File: config.mk
export PLATFORM = asap7
export DESIGN_NAME = memory_stage_flat
export DESIGN_NICKNAME = d
export VERILOG_FILES = /design/src/rtl/memory_stage_if.sv /design/src/rtl/memory_stage.sv /design/src/flat_wrapper.sv
export SDC_FILE = /design/constraint.sdc
export NUM_CORES = 1
export LEC_CHECK = 0
export CAP_MARGIN = 20
export CORE_AREA = 1.5 1.5 30 30.2
export CORNER = WC
export CTS_BUF_LIST = BUFx2_ASAP7_75t_R
export CTS_CLUSTER_SIZE = 28
export DETAILED_ROUTE_END_ITERATION = 8
export DIE_AREA = 0 0 31.5 31.7
export DONT_BUFFER_PORTS = 1
export HOLD_SLACK_MARGIN = 10.0
export SLEW_MARGIN = 15
export SYNTH_ARGS = -nofsm -noshare
export SYNTH_HDL_FRONTEND = slang
export SYNTH_SLANG_ARGS = --single-unit
File: constraint.sdc
# times in ps, capacitances in fF
create_clock -name clk -period 6130 [get_ports clk]
set_input_delay 306.5 -clock clk [delete_from_list [all_inputs] [get_ports clk]]
set_output_delay 306.5 -clock clk [all_outputs]
set_load 2 [all_outputs]
File: src/rtl/memory_stage_if.sv
// Data-memory request/response bus used by the MEM stage.
//   master (MEM stage): req, we, addr, wdata, wstrb out; ready, rdata in
//   slave  (memory)   : the mirror image
// addr is doubleword aligned, wstrb selects byte lanes, and rdata is valid with ready.
interface memory_stage_if #(
  parameter int unsigned XLEN   = 64,
  parameter int unsigned STRB_W = XLEN / 8
);
  logic              req;
  logic              we;
  logic [XLEN-1:0]   addr;
  logic [XLEN-1:0]   wdata;
  logic [STRB_W-1:0] wstrb;
  logic              ready;
  logic [XLEN-1:0]   rdata;

  modport master (output req, we, addr, wdata, wstrb, input ready, rdata);
  modport slave  (input req, we, addr, wdata, wstrb, output ready, rdata);
endinterface

File: src/rtl/memory_stage.sv
// Pipeline MEM stage. Performs the load or store of the instruction held in
// the mem_* registers over the dmem bus. It formats load data, which is sign-
// or zero-extended, and registers the results into wb_*.
//   clk, rst       : clock, asynchronous active-high reset
//   mem_*          : EXE->MEM pipeline registers (held by mem_stall)
//   wb_stall       : writeback cannot accept this cycle
//   mem_stall      : combinational hold request back to EXE
//   dmem           : data-memory bus (master side)
//   wb_*           : registered MEM->WB pipeline registers
module memory_stage #(
  parameter int unsigned XLEN   = 64,
  parameter int unsigned STRB_W = XLEN / 8
) (
  input  logic              clk,
  input  logic              rst,
  input  logic              mem_V,
  input  logic [31:0]       mem_IR,
  input  logic [XLEN-1:0]   mem_PC,
  input  logic [XLEN-1:0]   mem_ALU_RESULT,
  input  logic [XLEN-1:0]   mem_SR2,
  input  logic [XLEN-1:0]   mem_CSRFD,
  input  logic [XLEN-1:0]   mem_RFD,
  input  logic              wb_stall,
  output logic              mem_stall,
  memory_stage_if.master    dmem,
  output logic              wb_V,
  output logic [31:0]       wb_IR,
  output logic [XLEN-1:0]   wb_PC,
  output logic [XLEN-1:0]   wb_ALU_RESULT,
  output logic [XLEN-1:0]   wb_CSRFD,
  output logic [XLEN-1:0]   wb_RFD,
  output logic [XLEN-1:0]   wb_MEM_DATA,
  output logic              wb_MISALIGN
);

  localparam logic [6:0] OPC_LOAD  = 7'b0000011;
  localparam logic [6:0] OPC_STORE = 7'b0100011;

  typedef enum logic [1:0] {IDLE, BUSY, DONE} state_t;

  state_t            state, next_state;
  logic              req_q;
  logic [XLEN-1:0]   load_buf;

  logic [6:0]        opcode;
  logic [2:0]        f3;
  logic [2:0]        off;
  logic [5:0]        lane_shift;
  logic              is_load, is_store, memop, misalign, aligned_op;
  logic [STRB_W-1:0] store_strb;
  logic [XLEN-1:0]   rdata_shifted, load_fmt;
  logic              wb_capture, wb_bubble;

  // Instruction decode; f3[1:0] gives the access size for both loads and stores
  assign opcode     = mem_IR[6:0];
  assign f3         = mem_IR[14:12];
  assign off        = mem_ALU_RESULT[2:0];
  assign lane_shift = {off, 3'b000};
  assign is_load    = (opcode == OPC_LOAD);
  assign is_store   = (opcode == OPC_STORE);
  assign memop      = mem_V & (is_load | is_store);
  assign aligned_op = memop & ~misalign;

  // Natural-alignment check per access size
  always_comb begin
    misalign = 1'b0;
    unique case (f3[1:0])
      2'b00:   misalign = 1'b0;
      2'b01:   misalign = off[0];
      2'b10:   misalign = |off[1:0];
      default: misalign = |off;
    endcase
  end

  // Store byte enables, placed on the lane selected by the low address bits
  always_comb begin
    store_strb = '0;
    unique case (f3[1:0])
      2'b00:   store_strb = STRB_W'(8'h01) << off;
      2'b01:   store_strb = STRB_W'(8'h03) << off;
      2'b10:   store_strb = STRB_W'(8'h0F) << off;
      default: store_strb = '1;
    endcase
  end

  // Bus fields follow mem_* directly; EXE holds them stable while we stall
  assign dmem.req   = req_q;
  assign dmem.we    = is_store;
  assign dmem.addr  = {mem_ALU_RESULT[XLEN-1:3], 3'b000};
  assign dmem.wdata = mem_SR2 << lane_shift;
  assign dmem.wstrb = is_store ? store_strb : '0;

  // Load formatting: bring the addressed lane down to bit 0, then extend
  assign rdata_shifted = dmem.rdata >> lane_shift;

  always_comb begin
    load_fmt = rdata_shifted;
    unique case (f3)
      3'b000:  load_fmt = {{(XLEN-8){rdata_shifted[7]}},   rdata_shifted[7:0]};
      3'b001:  load_fmt = {{(XLEN-16){rdata_shifted[15]}}, rdata_shifted[15:0]};
      3'b010:  load_fmt = {{(XLEN-32){rdata_shifted[31]}}, rdata_shifted[31:0]};
      3'b100:  load_fmt = {{(XLEN-8){1'b0}},  rdata_shifted[7:0]};
      3'b101:  load_fmt = {{(XLEN-16){1'b0}}, rdata_shifted[15:0]};
      3'b110:  load_fmt = {{(XLEN-32){1'b0}}, rdata_shifted[31:0]};
      default: load_fmt = rdata_shifted;
    endcase
  end

  // Next state, stall and writeback selection
  always_comb begin
    next_state = state;
    mem_stall  = wb_stall | (aligned_op & (state != DONE));
    wb_capture = 1'b0;
    wb_bubble  = 1'b0;
    unique case (state)
      IDLE: begin
        if (aligned_op) begin
          next_state = BUSY;
          wb_bubble  = ~wb_stall;
        end else begin
          wb_capture = ~wb_stall;
        end
      end
      BUSY: begin
        wb_bubble = ~wb_stall;
        if (dmem.ready) next_state = DONE;
      end
      DONE: begin
        if (!wb_stall) begin
          next_state = IDLE;
          wb_capture = 1'b1;
        end
      end
      default: next_state = IDLE;
    endcase
  end

  // State register; req is high exactly while BUSY
  always_ff @(posedge clk or posedge rst) begin
    if (rst) begin
      state <= IDLE;
      req_q <= 1'b0;
    end else begin
      state <= next_state;
      req_q <= (next_state == BUSY);
    end
  end

  // Formatted load data captured on completion; stores leave zero
  always_ff @(posedge clk or posedge rst) begin
    if (rst) begin
      load_buf <= '0;
    end else if ((state == BUSY) && dmem.ready) begin
      load_buf <= is_load ? load_fmt : '0;
    end
  end

  // MEM->WB pipeline registers
  always_ff @(posedge clk or posedge rst) begin
    if (rst) begin
      wb_V          <= 1'b0;
      wb_IR         <= '0;
      wb_PC         <= '0;
      wb_ALU_RESULT <= '0;
      wb_CSRFD      <= '0;
      wb_RFD        <= '0;
      wb_MEM_DATA   <= '0;
      wb_MISALIGN   <= 1'b0;
    end else if (wb_capture) begin
      wb_V          <= mem_V;
      wb_IR         <= mem_IR;
      wb_PC         <= mem_PC;
      wb_ALU_RESULT <= mem_ALU_RESULT;
      wb_CSRFD      <= mem_CSRFD;
      wb_RFD        <= mem_RFD;
      wb_MEM_DATA   <= (state == DONE) ? load_buf : '0;
      wb_MISALIGN   <= (state == IDLE) & memop & misalign;
    end else if (wb_bubble) begin
      wb_V <= 1'b0;
    end
  end

endmodule
File: src/flat_wrapper.sv
// flat-port wrapper written by rule: the top's interface ports become plain ports
module memory_stage_flat 
#(
  parameter int unsigned XLEN   = 64,
  parameter int unsigned STRB_W = XLEN / 8
)
  (clk, rst, mem_V, mem_IR, mem_PC, mem_ALU_RESULT, mem_SR2, mem_CSRFD, mem_RFD, wb_stall, mem_stall, wb_V, wb_IR, wb_PC, wb_ALU_RESULT, wb_CSRFD, wb_RFD, wb_MEM_DATA, wb_MISALIGN, dmem_req, dmem_we, dmem_addr, dmem_wdata, dmem_wstrb, dmem_ready, dmem_rdata);
  memory_stage_if #(.XLEN(XLEN), .STRB_W(STRB_W)) dmem_i ();
  input  logic clk;
  input  logic rst;
  input  logic mem_V;
  input  logic [31:0] mem_IR;
  input  logic [XLEN-1:0] mem_PC;
  input  logic [XLEN-1:0] mem_ALU_RESULT;
  input  logic [XLEN-1:0] mem_SR2;
  input  logic [XLEN-1:0] mem_CSRFD;
  input  logic [XLEN-1:0] mem_RFD;
  input  logic wb_stall;
  output logic mem_stall;
  output logic wb_V;
  output logic [31:0] wb_IR;
  output logic [XLEN-1:0] wb_PC;
  output logic [XLEN-1:0] wb_ALU_RESULT;
  output logic [XLEN-1:0] wb_CSRFD;
  output logic [XLEN-1:0] wb_RFD;
  output logic [XLEN-1:0] wb_MEM_DATA;
  output logic wb_MISALIGN;
  output wire logic [$bits(dmem_i.req)-1:0] dmem_req;
  output wire logic [$bits(dmem_i.we)-1:0] dmem_we;
  output wire logic [$bits(dmem_i.addr)-1:0] dmem_addr;
  output wire logic [$bits(dmem_i.wdata)-1:0] dmem_wdata;
  output wire logic [$bits(dmem_i.wstrb)-1:0] dmem_wstrb;
  input wire logic [$bits(dmem_i.ready)-1:0] dmem_ready;
  input wire logic [$bits(dmem_i.rdata)-1:0] dmem_rdata;
  assign dmem_req = dmem_i.req;
  assign dmem_we = dmem_i.we;
  assign dmem_addr = dmem_i.addr;
  assign dmem_wdata = dmem_i.wdata;
  assign dmem_wstrb = dmem_i.wstrb;
  assign dmem_i.ready = dmem_ready;
  assign dmem_i.rdata = dmem_rdata;
  memory_stage #(.XLEN(XLEN), .STRB_W(STRB_W)) u_core (.clk(clk), .rst(rst), .mem_V(mem_V), .mem_IR(mem_IR), .mem_PC(mem_PC), .mem_ALU_RESULT(mem_ALU_RESULT), .mem_SR2(mem_SR2), .mem_CSRFD(mem_CSRFD), .mem_RFD(mem_RFD), .wb_stall(wb_stall), .mem_stall(mem_stall), .dmem(dmem_i), .wb_V(wb_V), .wb_IR(wb_IR), .wb_PC(wb_PC), .wb_ALU_RESULT(wb_ALU_RESULT), .wb_CSRFD(wb_CSRFD), .wb_RFD(wb_RFD), .wb_MEM_DATA(wb_MEM_DATA), .wb_MISALIGN(wb_MISALIGN));
endmodule
**After elaboration in Yosys (flattened, before gate mapping)**

Cells that the tools add are included.

- Equal/unequal tests: 13
- Shift operators: 5
- Muxes and demuxes: 17
- Bitwise gates (word level): 9
- Reductions and logical operators: 7

Operators with widths:

| kind | count |
|---|---|
| $pmux 64 s6 | 1 |
| $mux 64 | 2 |
| $shl 64x6->64 | 1 |
| $shr 64x6->64 | 1 |
| $pmux 8 s3 | 1 |
| $eq 3x3->1 const B | 3 |
| $mux 8 | 1 |
| $shl 1x3->8 const A | 1 |
| $shl 2x3->8 const A | 1 |
| $shl 4x3->8 const A | 1 |
| $eq 7x2->1 const B | 1 |
| $eq 7x6->1 const B | 1 |
| $eq 2x1->1 const B | 3 |
| $mux 2 | 3 |
| $pmux 2 s3 | 1 |
| $and 1x1->1 | 5 |
| $mux 1 | 5 |
| $eq 2x2->1 const B | 2 |
| $logic_not 2->1 | 2 |
| $pmux 1 s2 | 2 |
| $eq 3x1->1 const B | 1 |
| $eq 3x2->1 const B | 1 |
| $logic_not 3->1 | 1 |
| $pmux 1 s3 | 1 |
| other kinds (7) | 9 |

- Flip-flop bits (word level): 421
- Bits of input ports: 421
- Word-level logic and storage cells: 62

**Longest topological paths before layout**

Gate-level depths: netlist (run 1).

- Depth after elaboration: 8
- Depth in mapped cells: 9

**Least setup slack after synthesis (run 1)**

OpenSTA, ideal clock, no wires.

- Path kind: input -> output
- Start: input port mem_ALU_RESULT[0]
- End: output port dmem_wstrb[6]
- Arrival time: 619.0 ps
- Required time: 5823.5 ps
- Slack: 5204.5 ps
- Stages on the path: 8
- Path buffers: 3
- Path through: BUFx2 -> BUFx2 -> BUFx2 -> NAND2x1 -> NOR2x1 -> OA21x2 -> OR3x1 -> AND2x2

- Cells in the longest elaborated chain, start to end: 3
- Elaborated cells on any way between the ends: 5
- Classes of those cells: shift (3); mux (2)

Ends and longest elaborated chain:

| what | line | RTL |
|---|---|---|
| start: declaration | flat_wrapper.sv:14 | `input logic [XLEN-1:0] mem_ALU_RESULT;` |
| $shl 4x3->8, or another cell as far along | memory_stage.sv:81 | `2'b10: store_strb = STRB_W'(8'h0F) << off;` |
| $pmux 8 s3 (*) | memory_stage.sv:78 | `unique case (f3[1:0])` |
| $mux 8 (*) | memory_stage.sv:91 | `assign dmem.wstrb = is_store ? store_strb : '0;` |
| end: declaration | flat_wrapper.sv:32 | `output wire logic [$bits(dmem_i.wstrb)-1:0] dmem_wstrb;` |

Every way passes the cells marked *; elsewhere a longest branch is shown, timed or not.

**Worst setup path after layout (run 1)**

Ends and elaborated chain as after synthesis.

==> run metrics, run 1 <==
CTS tree done; DRT iter0 DRCs 598; Multi-input gate area around 140 sq um; Pleak ~3.2 uW; maxcap violations 0; Chip Width ~32 um; internal power around 93 uW; Synth cell types 32; most numerous cell in the Yosys netlist INVx1; total CTS buffers 79; die area around 1000 sq um; Num Clock Sinks 420; detailed placement HPWL a little over 8000 um; first-pass GRT wire length roughly 15000 um; Area Growth Syn to Fin 5.96%; top cell type by total area after synthesis DFFASRHQNx1; GRT Residual Overflow 0; YS warnings 1; top cells by count, synth INVx1, DFFASRHQNx1, OA21x2; num rows about 110; Buffers on Ports 0; largest net degree at the start of global routing around 130; mapped cell area ~340 sq um; DR WL/cell around 3.5 um; Sequential Power Share 42.6%; #FFs+latches synth between 400 and 500; Clock Power Share a little over a quarter; Sw Ratio between 30% and 40%; initial core utilization a little over two fifths; cell count after synthesis between 2000 and 2500; fin crit period around 1200 ps; Skew-Pair Late Insertion Delay around 170 ps; Tot GR Track Use 12.3%; CP endpoint kind primary output; Post-CTS Setup Inserts 0; GP Congestion 0.623; clock buffer depth 3; Crit path largest cell delay ~180 ps; worst hold path class register to register; critical path cell sequence INVx4 > BUFx5 > AND3x1 > OR3x1 > AND2x2; post-route ant nets 0; reg2reg setup slack 5333 ps; Pwr Density 417 nW/um^2; Logic pwr share between 30% and 40%; sequential area share after synthesis 47.3%; Final #Nets roughly 3200; setup TNS 0 ps; Slew @ Worst Pin 288 ps; fin. max-slew vios 0; fin crit share approximately a fifth; CTS Hold Bufs 0; top_reg_cell synth DFFASRHQNx1; Pre-antenna DRT Iters 4; status finished clean; Critical Path RT 5824 ps; final setup fails 0; clk slew on worst S/H paths approximately 34 ps; Psw 52.5 uW; core area roughly 810 sq um; Max Freq about 860 MHz; Via density between 7 and 8; Root Buffer BUFx2; Antenna diodes 0; Final Total Pwr between 100 and 150 uW; Final Hold Viols 0; H-tree Lvls 3; Die Y approximately 32 um; syn_area_per_cell approximately 0.14 sq um; io pins just over 900; Synth top area share roughly 47%; asr flop ratio synth 100%; Rel. slew slack a little over 10%; Total Routed Length about 11000 um; Critical-path top delay cell INVx4; Fillers about 4000; synth top area cells DFFASRHQNx1, OA21x2, OR2x2; peak supply drop around 0.11 mV; via count 24285; CP arrival between 800 and 900 ps; RSZ-0062 raised after global routing no; layout cell share with drive strength beyond 1 between 30% and 40%; cts repair resizes 0; CP Launch Type primary input; sequential cell area roughly 160 sq um; drt drc 0; vias in the first global route 20765; skew final roughly 24 ps; Crit Path Class primary input to primary output; Max FO, Critical Path between 100 and 150
kinds of logic (layout without fill, tap and decap cells):
group / after synthesis / count (layout) / share of synthesized area [%]
buffers and inverters: 679 / 594 / 11.4
flip-flops: 420 / 420 / 47.3
other: 2 / 423 / 0.0260
AND/OR/NAND/NOR: 574 / 574 / 14.9
AO/OA/AOI/OAI: 800 / 800 / 26.4
state kept, by name (all words and copies together) (netlist names):
register and flops:
u_core.load_buf 64, u_core.wb_ALU_RESULT 64, u_core.wb_CSRFD 64, u_core.wb_MEM_DATA 64, u_core.wb_PC 64, u_core.wb_RFD 64
u_core.wb_IR 32, u_core.state 2, u_core.wb_MISALIGN 1, u_core.wb_V 1
layout by cell type, fill, tap and decap left out, types with 17 or more instances in the layout:
cell type / Yosys / layout
AO21x1: 168 / 168
AND3x1: 17 / 17
TIEHIx1: 1 / 420
DFFASRHQNx1: 420 / 420
OA21x2: 342 / 342
BUFx2: 181 / 130
AOI22x1: 26 / 26
AO222x2: 25 / 25
AND2x2: 160 / 160
NAND2x1: 45 / 45
AOI21x1: 49 / 49
NOR2x1: 23 / 23
INVx1: 426 / 424
OAI21x1: 18 / 18
OA211x2: 26 / 26
AO22x1: 42 / 42
OAI22x1: 65 / 65
OR2x2: 322 / 322
worst max-delay path, delay by kind of cell:
family / cells / cell delay, ps
buffers and inverters: 2 / 313
AND/OR/NAND/NOR: 3 / 127
worst paths after layout:
path                                startpoint                        to  cells after the start
setup / recovery             mem_ALU_RESULT[0]             dmem_wstrb[6]                      5
hold / removal             u_core.load_buf[21]    u_core.wb_MEM_DATA[21]                      1
setup reg to reg               u_core.state[1]          u_core.wb_RFD[7]                      7
hold reg to reg            u_core.load_buf[21]    u_core.wb_MEM_DATA[21]                      1
max in group asynchronous                  rst  u_core.wb_ALU_RESULT[17]                      5
min in group asynchronous                  rst           u_core.wb_IR[4]                      1
area by class of cell:
cell class	instances	share of cell area [%]
Sequential cell	420	44.6
Tie cell	423	5.18
Clock buffer	119	2.43
Inverter	429	5.31
Multi-Input combinational cell	1374	39.0
Timing Repair Buffer	31	1.03
Tap cell	263	2.15
Clock inverter	15	0.282
stage by stage:
stage / instance area [sq um] / setup WS (ps) / util (%) / cells / hold slack, ps
floorplan: 355 / 3764 / - / 2896 / 80.2
global placement: 346 / 5059 / 42.9 / 2936 / 83.9
detailed placement: 346 / 5078 / 42.9 / 2936 / 83.3
CTS: 356 / 5085 / 44.1 / 3070 / 63.6
global route: 357 / 4967 / 44.2 / 3074 / 65.4
finish: 357 / 4966 / 44.2 / 3074 / 67.2
routing by layer:
metal  vias to the layer above  global-route usage [%]  wire length, um
M7                           -                       0                0
M3                        2321                    23.5             4790
M1                        8060                       -                -
M5                           6                    5.95              989
M2                       13213                    22.5             3110
M6                           0                       0                0
M4                         685                    9.08             1840
power by group through the flow:
stage / logic [uW] / clock network, uW / registers, uW
2_1_floorplan: 42.7 / 0 / 65.9
3_3_place_gp: 45.7 / 0 / 64.8
3_5_place_dp: 45.9 / 0 / 64.9
4_1_cts: 46.2 / 39.7 / 63.4
5_1_grt: 48.4 / 42.4 / 63.7
6_report: 46.2 / 39.1 / 63.4
Power figures use the tool's default switching activity.
==> inputs of run 2 (changes only) <==
Settings changed: ABC_AREA set to 1, CORE_AREA 1.5 1.5 30 30.2 to 1.5 1.5 29.7 29.9, DIE_AREA 0 0 31.5 31.7 to 0 0 31.2 31.4.
Clock period 6130 ps to 1155 ps, I/O delays scaled along.
==> run 2 against run 1 <==
  * The run now ends with negative hold slack unresolved
  * Register-to-register slack worse by 5000 ps
  * Synthesized cell count is 19% higher
  * First-iteration DRC count is 46% higher
  * Setup slack worse by 4700 ps
  * Clock skew is 0.68 ps higher
  * Sequential share of layout area is 13 points lower
  * Combinational power grew to 5.7 times the previous value
  * Core utilization is 20 points higher
  * Largest cell class unchanged
==> run metrics, run 2 <==
Via density slightly below 7; first-pass GRT wire length about 17000 um; maxcap violations 0; cell count after synthesis ~3000; via count between 30000 and 40000; core area approximately 790 sq um; Psw between 200 and 300 uW; worst hold path class primary input to register; most common cell after layout, fill and taps aside BUFx2; Pleak a little under 5 uW; total CTS buffers 81; CP endpoint kind primary output; Pre-antenna DRT Iters 7; status complete, but fails checks; Crit Path Class register to primary output; Tot GR Track Use 14.0%; synth top area cells DFFASRHQNx1, OAI21x1, INVx1; Total Routed Length 13700 um; Hold Crit Depth 5; top cell type by total area after synthesis DFFASRHQNx1; layout cell share with drive strength beyond 1 between 30% and 40%; worst hold start mem_RFD[8]; failing checks negative hold slack; final instance area 506 sq um; Buffers on Ports 0; Logic pwr share approximately 35%; fin crit period ~860 ps; num rows around 100; syn_area_per_cell 0.126 sq um; Root Buffer BUFx2; Chip Width between 30 and 40 um; Slew @ Worst Pin roughly 270 ps; clock buffer depth 3; CP arrival ~800 ps; post-route ant nets 0; DR WL/cell 2.66 um; fin. max-slew vios 0; Skew-Pair Late Insertion Delay roughly 180 ps; Critical Path RT 1097 ps; Final Hold Viols 178; pre-CTS setup slack approximately 400 ps; final setup fails 0; most numerous cell in the Yosys netlist INVx1; detailed placement HPWL about 8800 um; cts repair resizes 0; CTS tree done; Synth top area share about 43%; peak supply drop roughly 0.60 mV; Setup crit start u_core.state[0]; io pins roughly 900; clk slew on worst S/H paths between 40 and 50 ps; Die Y ~31 um; DRT iter0 DRCs approximately 870; mapped cell area between 300 and 400 sq um; setup TNS 0 ps; skew final around 25 ps; initial core utilization a little under half; #FFs+latches synth 420; sequential area share after synthesis 43.0%; Max FO, Critical Path 50; Rel. slew slack between 15 and 20%; reg2reg start u_core.state[0]; worst hold slack -52.9 ps; Final #Nets about 5200; fin crit share 74.5%; drt drc 0; post-layout util about 64%; Synth cell types 32; RSZ-0062 raised after global routing no; Antenna diodes 0; Pwr Density ~1500 nW/um^2; die area between 900 and 1000 sq um; most frequent cells in the layout BUFx2, INVx1, OAI21x1; worst reg-to-reg path cell count 12; DP Area approximately 380 sq um; largest net degree at the start of global routing between 150 and 200; Area Growth Syn to Fin 36.7%; Max Freq between 1000 and 1500 MHz; final setup margin just under 300 ps; CP Launch Type register; internal power ~460 uW; GRT Residual Overflow 0; GP Congestion roughly 0.64; top cells by count, synth INVx1, OAI21x1, DFFASRHQNx1; Sw Ratio 38.8%; vias in the first global route roughly 27000; top_reg_cell synth DFFASRHQNx1; YS warnings 1; Num Clock Sinks 420; H-tree Lvls 3; Clock Power Share 28.8%; Sequential Power Share 36.7%; asr flop ratio synth 100%
-- run 2: changes by cell type after synthesis, moves of 20 or more --
| cell | before | now |
|---|---|---|
| OAI22x1 | 65 | 4 |
| AO21x1 | 168 | 132 |
| OAI21x1 | 18 | 741 |
| OA21x2 | 342 | 50 |
| AND3x1 | 17 | 47 |
| NOR2x1 | 23 | 123 |
| INVx1 | 426 | 776 |
| NAND2x1 | 45 | 200 |
| OA211x2 | 26 | 6 |
| AND2x2 | 160 | 107 |
| AOI21x1 | 49 | 27 |
| AO222x2 | 25 | 0 |
| OR2x2 | 322 | 9 |
| AO22x1 | 42 | 0 |
-- run 2: critical path, stage by stage (launching register included) --
cell	delay (ps)
DFFASRHQNx1	127
INVx4	103
NOR2x1	53
INVx1	27
NAND2x1	18
OAI21x1	32
BUFx5	86
BUFx2	145
-- run 2: layout make-up --
cell class	instances	area, sq um
Clock buffer	116	8.46
Clock inverter	25	1.71
Fill cell	3685	285
Inverter	781	34.6
Multi-Input combinational cell	1493	157
Sequential cell	420	159
Tap cell	261	7.61
Tie cell	423	18.5
Timing Repair Buffer	1612	120
-- run 2: final timing paths --
kind	slack (ps)	to
worst max-delay path	295	mem_stall
worst min-delay path	-53	u_core.wb_RFD[8]
worst max register to register	331	u_core.wb_ALU_RESULT[37]
worst min register to register	81	u_core.wb_MEM_DATA[21]
max in group asynchronous	880	u_core.load_buf[16]
min in group asynchronous	40	u_core.wb_ALU_RESULT[13]
-- run 2: timing repair --
item	4_1_cts	5_1_grt
hold endpoints to repair	511	449
setup buffers	0	0
hold buffers	712	856
-- run 2: logic make-up after synthesis --
logic type | synth area share, %
buffers and inverters | 14.7
AO/OA/AOI/OAI | 30.4
AND/OR/NAND/NOR | 11.9
flip-flops | 43.0
other | 0.0236
XOR/XNOR | 0.0472
-- run 2: metrics by stage --
step,hold slack [ps],std cells,power (uW)
after CTS,-135,4269,707
after global placement,51.4,3416,452
after floorplan,47.9,3373,443
after global routing,-80.1,5131,787
after detailed placement,50.5,3416,454
final,-52.9,5131,762
-- run 2: layer usage --
metal	GRT usage [%]	routed length, um
M5	5.74	916
M4	10.4	2580
M2	26.1	3620
M6	0.445	38
M7	0	17
M3	26.7	6490
-- run 2: power by group through the flow --
stage / logic, uW / registers (uW) / clock network [uW]
final: 263 / 280 / 219
after global routing: 273 / 280 / 234
after floorplan: 157 / 286 / 0
after global placement: 167 / 285 / 0
after CTS: 211 / 278 / 217
after detailed placement: 169 / 285 / 0
==> inputs of run 3 (changes only) <==
Settings changed: PLACE_DENSITY set to 0.66.
Clock period 1155 ps to 740 ps, I/O delays scaled along.
==> run 3 against run 2 <==
  * The flow finishes with violations (negative hold slack, max-slew violations)
  * Non-clock buffer count increased by 9
  * Combinational power increased by 60%
  * Design area increased by 0.31%
  * Clock skew decreased by 3.3 ps
  * Sequential power increased by 56%
  * Clock power increased by 51%
  * Die area unchanged
  * Sequential share of layout area decreased by 0.098 points
  * Setup slack got worse by 290 ps
  * Routed wire length increased by 3.5%
  * Final cell count about the same
  * Largest cell class unchanged
  * Highest routed layer unchanged
==> run metrics, run 3 (synthesis results as in run 2) <==
Max Freq 1360 MHz; worst hold slack -86.7 ps; first-pass GRT wire length roughly 17000 um; Setup crit start u_core.state[0]; CP arrival ~900 ps; peak supply drop approximately 1.1 mV; Tot GR Track Use about 14%; GRT Residual Overflow 0; status complete, but fails checks; Die Y between 30 and 40 um; final setup margin 3.74 ps; Clock Power Share approximately 28%; post-route ant nets 0; initial core utilization 46.8%; CTS Hold Bufs roughly 710; critical path cell sequence INVx4 > NOR2x1 > INVx1 > NAND2x1 > OAI21x1 > NOR2x2 > INVx13 > BUFx24 > BUFx24 > BUFx6f > OAI21x1 > BUFx2; via count about 36000; Final Hold Viols 211; reg2reg setup slack between 3 and 4 ps; Rel. slew slack -7.75%; DR WL/cell 2.76 um; pre-CTS setup slack 96.4 ps; detailed placement HPWL roughly 8600 um; H-tree Lvls 3; CP Launch Type register; largest net degree at the start of global routing around 160; failing checks negative hold slack, max-slew violations; Buffers on Ports 0; Final Total Pwr about 1200 uW; most common cell after layout, fill and taps aside BUFx2; Slew @ Worst Pin 345 ps; die area about 980 sq um; clk slew on worst S/H paths between 40 and 50 ps; reg2reg start u_core.state[0]; GP Congestion roughly 0.67; Pwr Density 2340 nW/um^2; fin crit share about 100%; clock buffer depth 3; num rows about 100; Critical Path RT between 800 and 900 ps; CP Capture Point u_core.wb_RFD[18]; RR Endpoint u_core.wb_RFD[18]; setup TNS 0 ps; Pleak 5.01 uW; Root Buffer BUFx2; Pre-antenna DRT Iters 5; Skew-Pair Late Insertion Delay 177 ps; maxcap violations 0; Num Clock Sinks 420; worst reg-to-reg path cell count 12; CP endpoint kind register; worst hold path class primary input to register; most frequent cells in the layout BUFx2, INVx1, OAI21x1; drt drc 0; core area about 790 sq um; Antenna diodes 0; Total Routed Length 14100 um; CTS tree done; total CTS buffers 78; post-layout util about 64%; skew final about 21 ps; Psw roughly 470 uW; fin. max-slew vios 71; io pins 914; fin crit period 736 ps; Max FO, Critical Path between 50 and 60; layout cell share with drive strength beyond 1 39.7%; Sequential Power Share a little under two fifths; internal power 718 uW; Crit Path Class register to register; Crit path largest cell delay between 100 and 150 ps; Final #Nets around 5200; Chip Width 31.2 um; Post-CTS Setup Inserts 0; Area Growth Syn to Fin 37.1%; DRT iter0 DRCs just over 900; final setup fails 0; Sw Ratio roughly two fifths; vias in the first global route approximately 27000; Via density 7.03; Logic pwr share 35.4%; Critical-path top delay cell DFFASRHQNx1
run 3: power groups by stage:
stage | clock (uW) | combinational, uW | sequential, uW
4_1_cts | 322 | 328 | 434
5_1_grt | 352 | 435 | 438
2_1_floorplan | 0 | 243 | 445
6_report | 331 | 421 | 437
3_3_place_gp | 0 | 260 | 444
3_5_place_dp | 0 | 263 | 445
run 3: cell type report:
cell class	instances	area, sq um
clock inverter	18	1.30
inverter	781	34.7
clock buffer	110	8.02
fill	3317	284
tap	261	7.61
timing repair buffer	1621	122
tie	423	18.5
sequential	420	159
multi-input combinational	1493	157
run 3: worst min path at each step:
stage / startpoint / to / slack, ps / cells past startpoint
after global placement: dmem_ready / u_core.state[0] / 30 / 1
after detailed placement: dmem_ready / u_core.state[0] / 29 / 1
final: mem_RFD[35] / u_core.wb_RFD[35] / -87 / 4
after CTS: mem_CSRFD[37] / u_core.wb_CSRFD[37] / -152 / 2
after global routing: mem_PC[21] / u_core.wb_PC[21] / -114 / 4
after floorplan: dmem_ready / u_core.state[0] / 27 / 1
run 3: layer usage:
layer	global-route usage (%)	wire length [um]	up-vias	part of all wire, %
M1	-	-	12290	-
M2	26.3	3580	18598	25
M3	26.8	6790	4172	48
M4	9.74	2600	959	18
M5	5.30	1130	24	8.0
M6	0.00635	10	8	0.071
M7	0.146	19	-	0.13
run 3: metrics by stage:
stage / area [sq um] / instances
finish: 508 / 5127
global route: 508 / 5127
CTS: 443 / 4263
detailed placement: 382 / 3423
global placement: 382 / 3423
floorplan: 389 / 3373
run 3: worst max-delay path: cells and delay by family (launching register included):
kind	cells	cell delay, ps
AOI/OAI and AO/OA	2	54
buffers and inverters	7	304
DFF	1	120
and+or+nand+nor	3	117
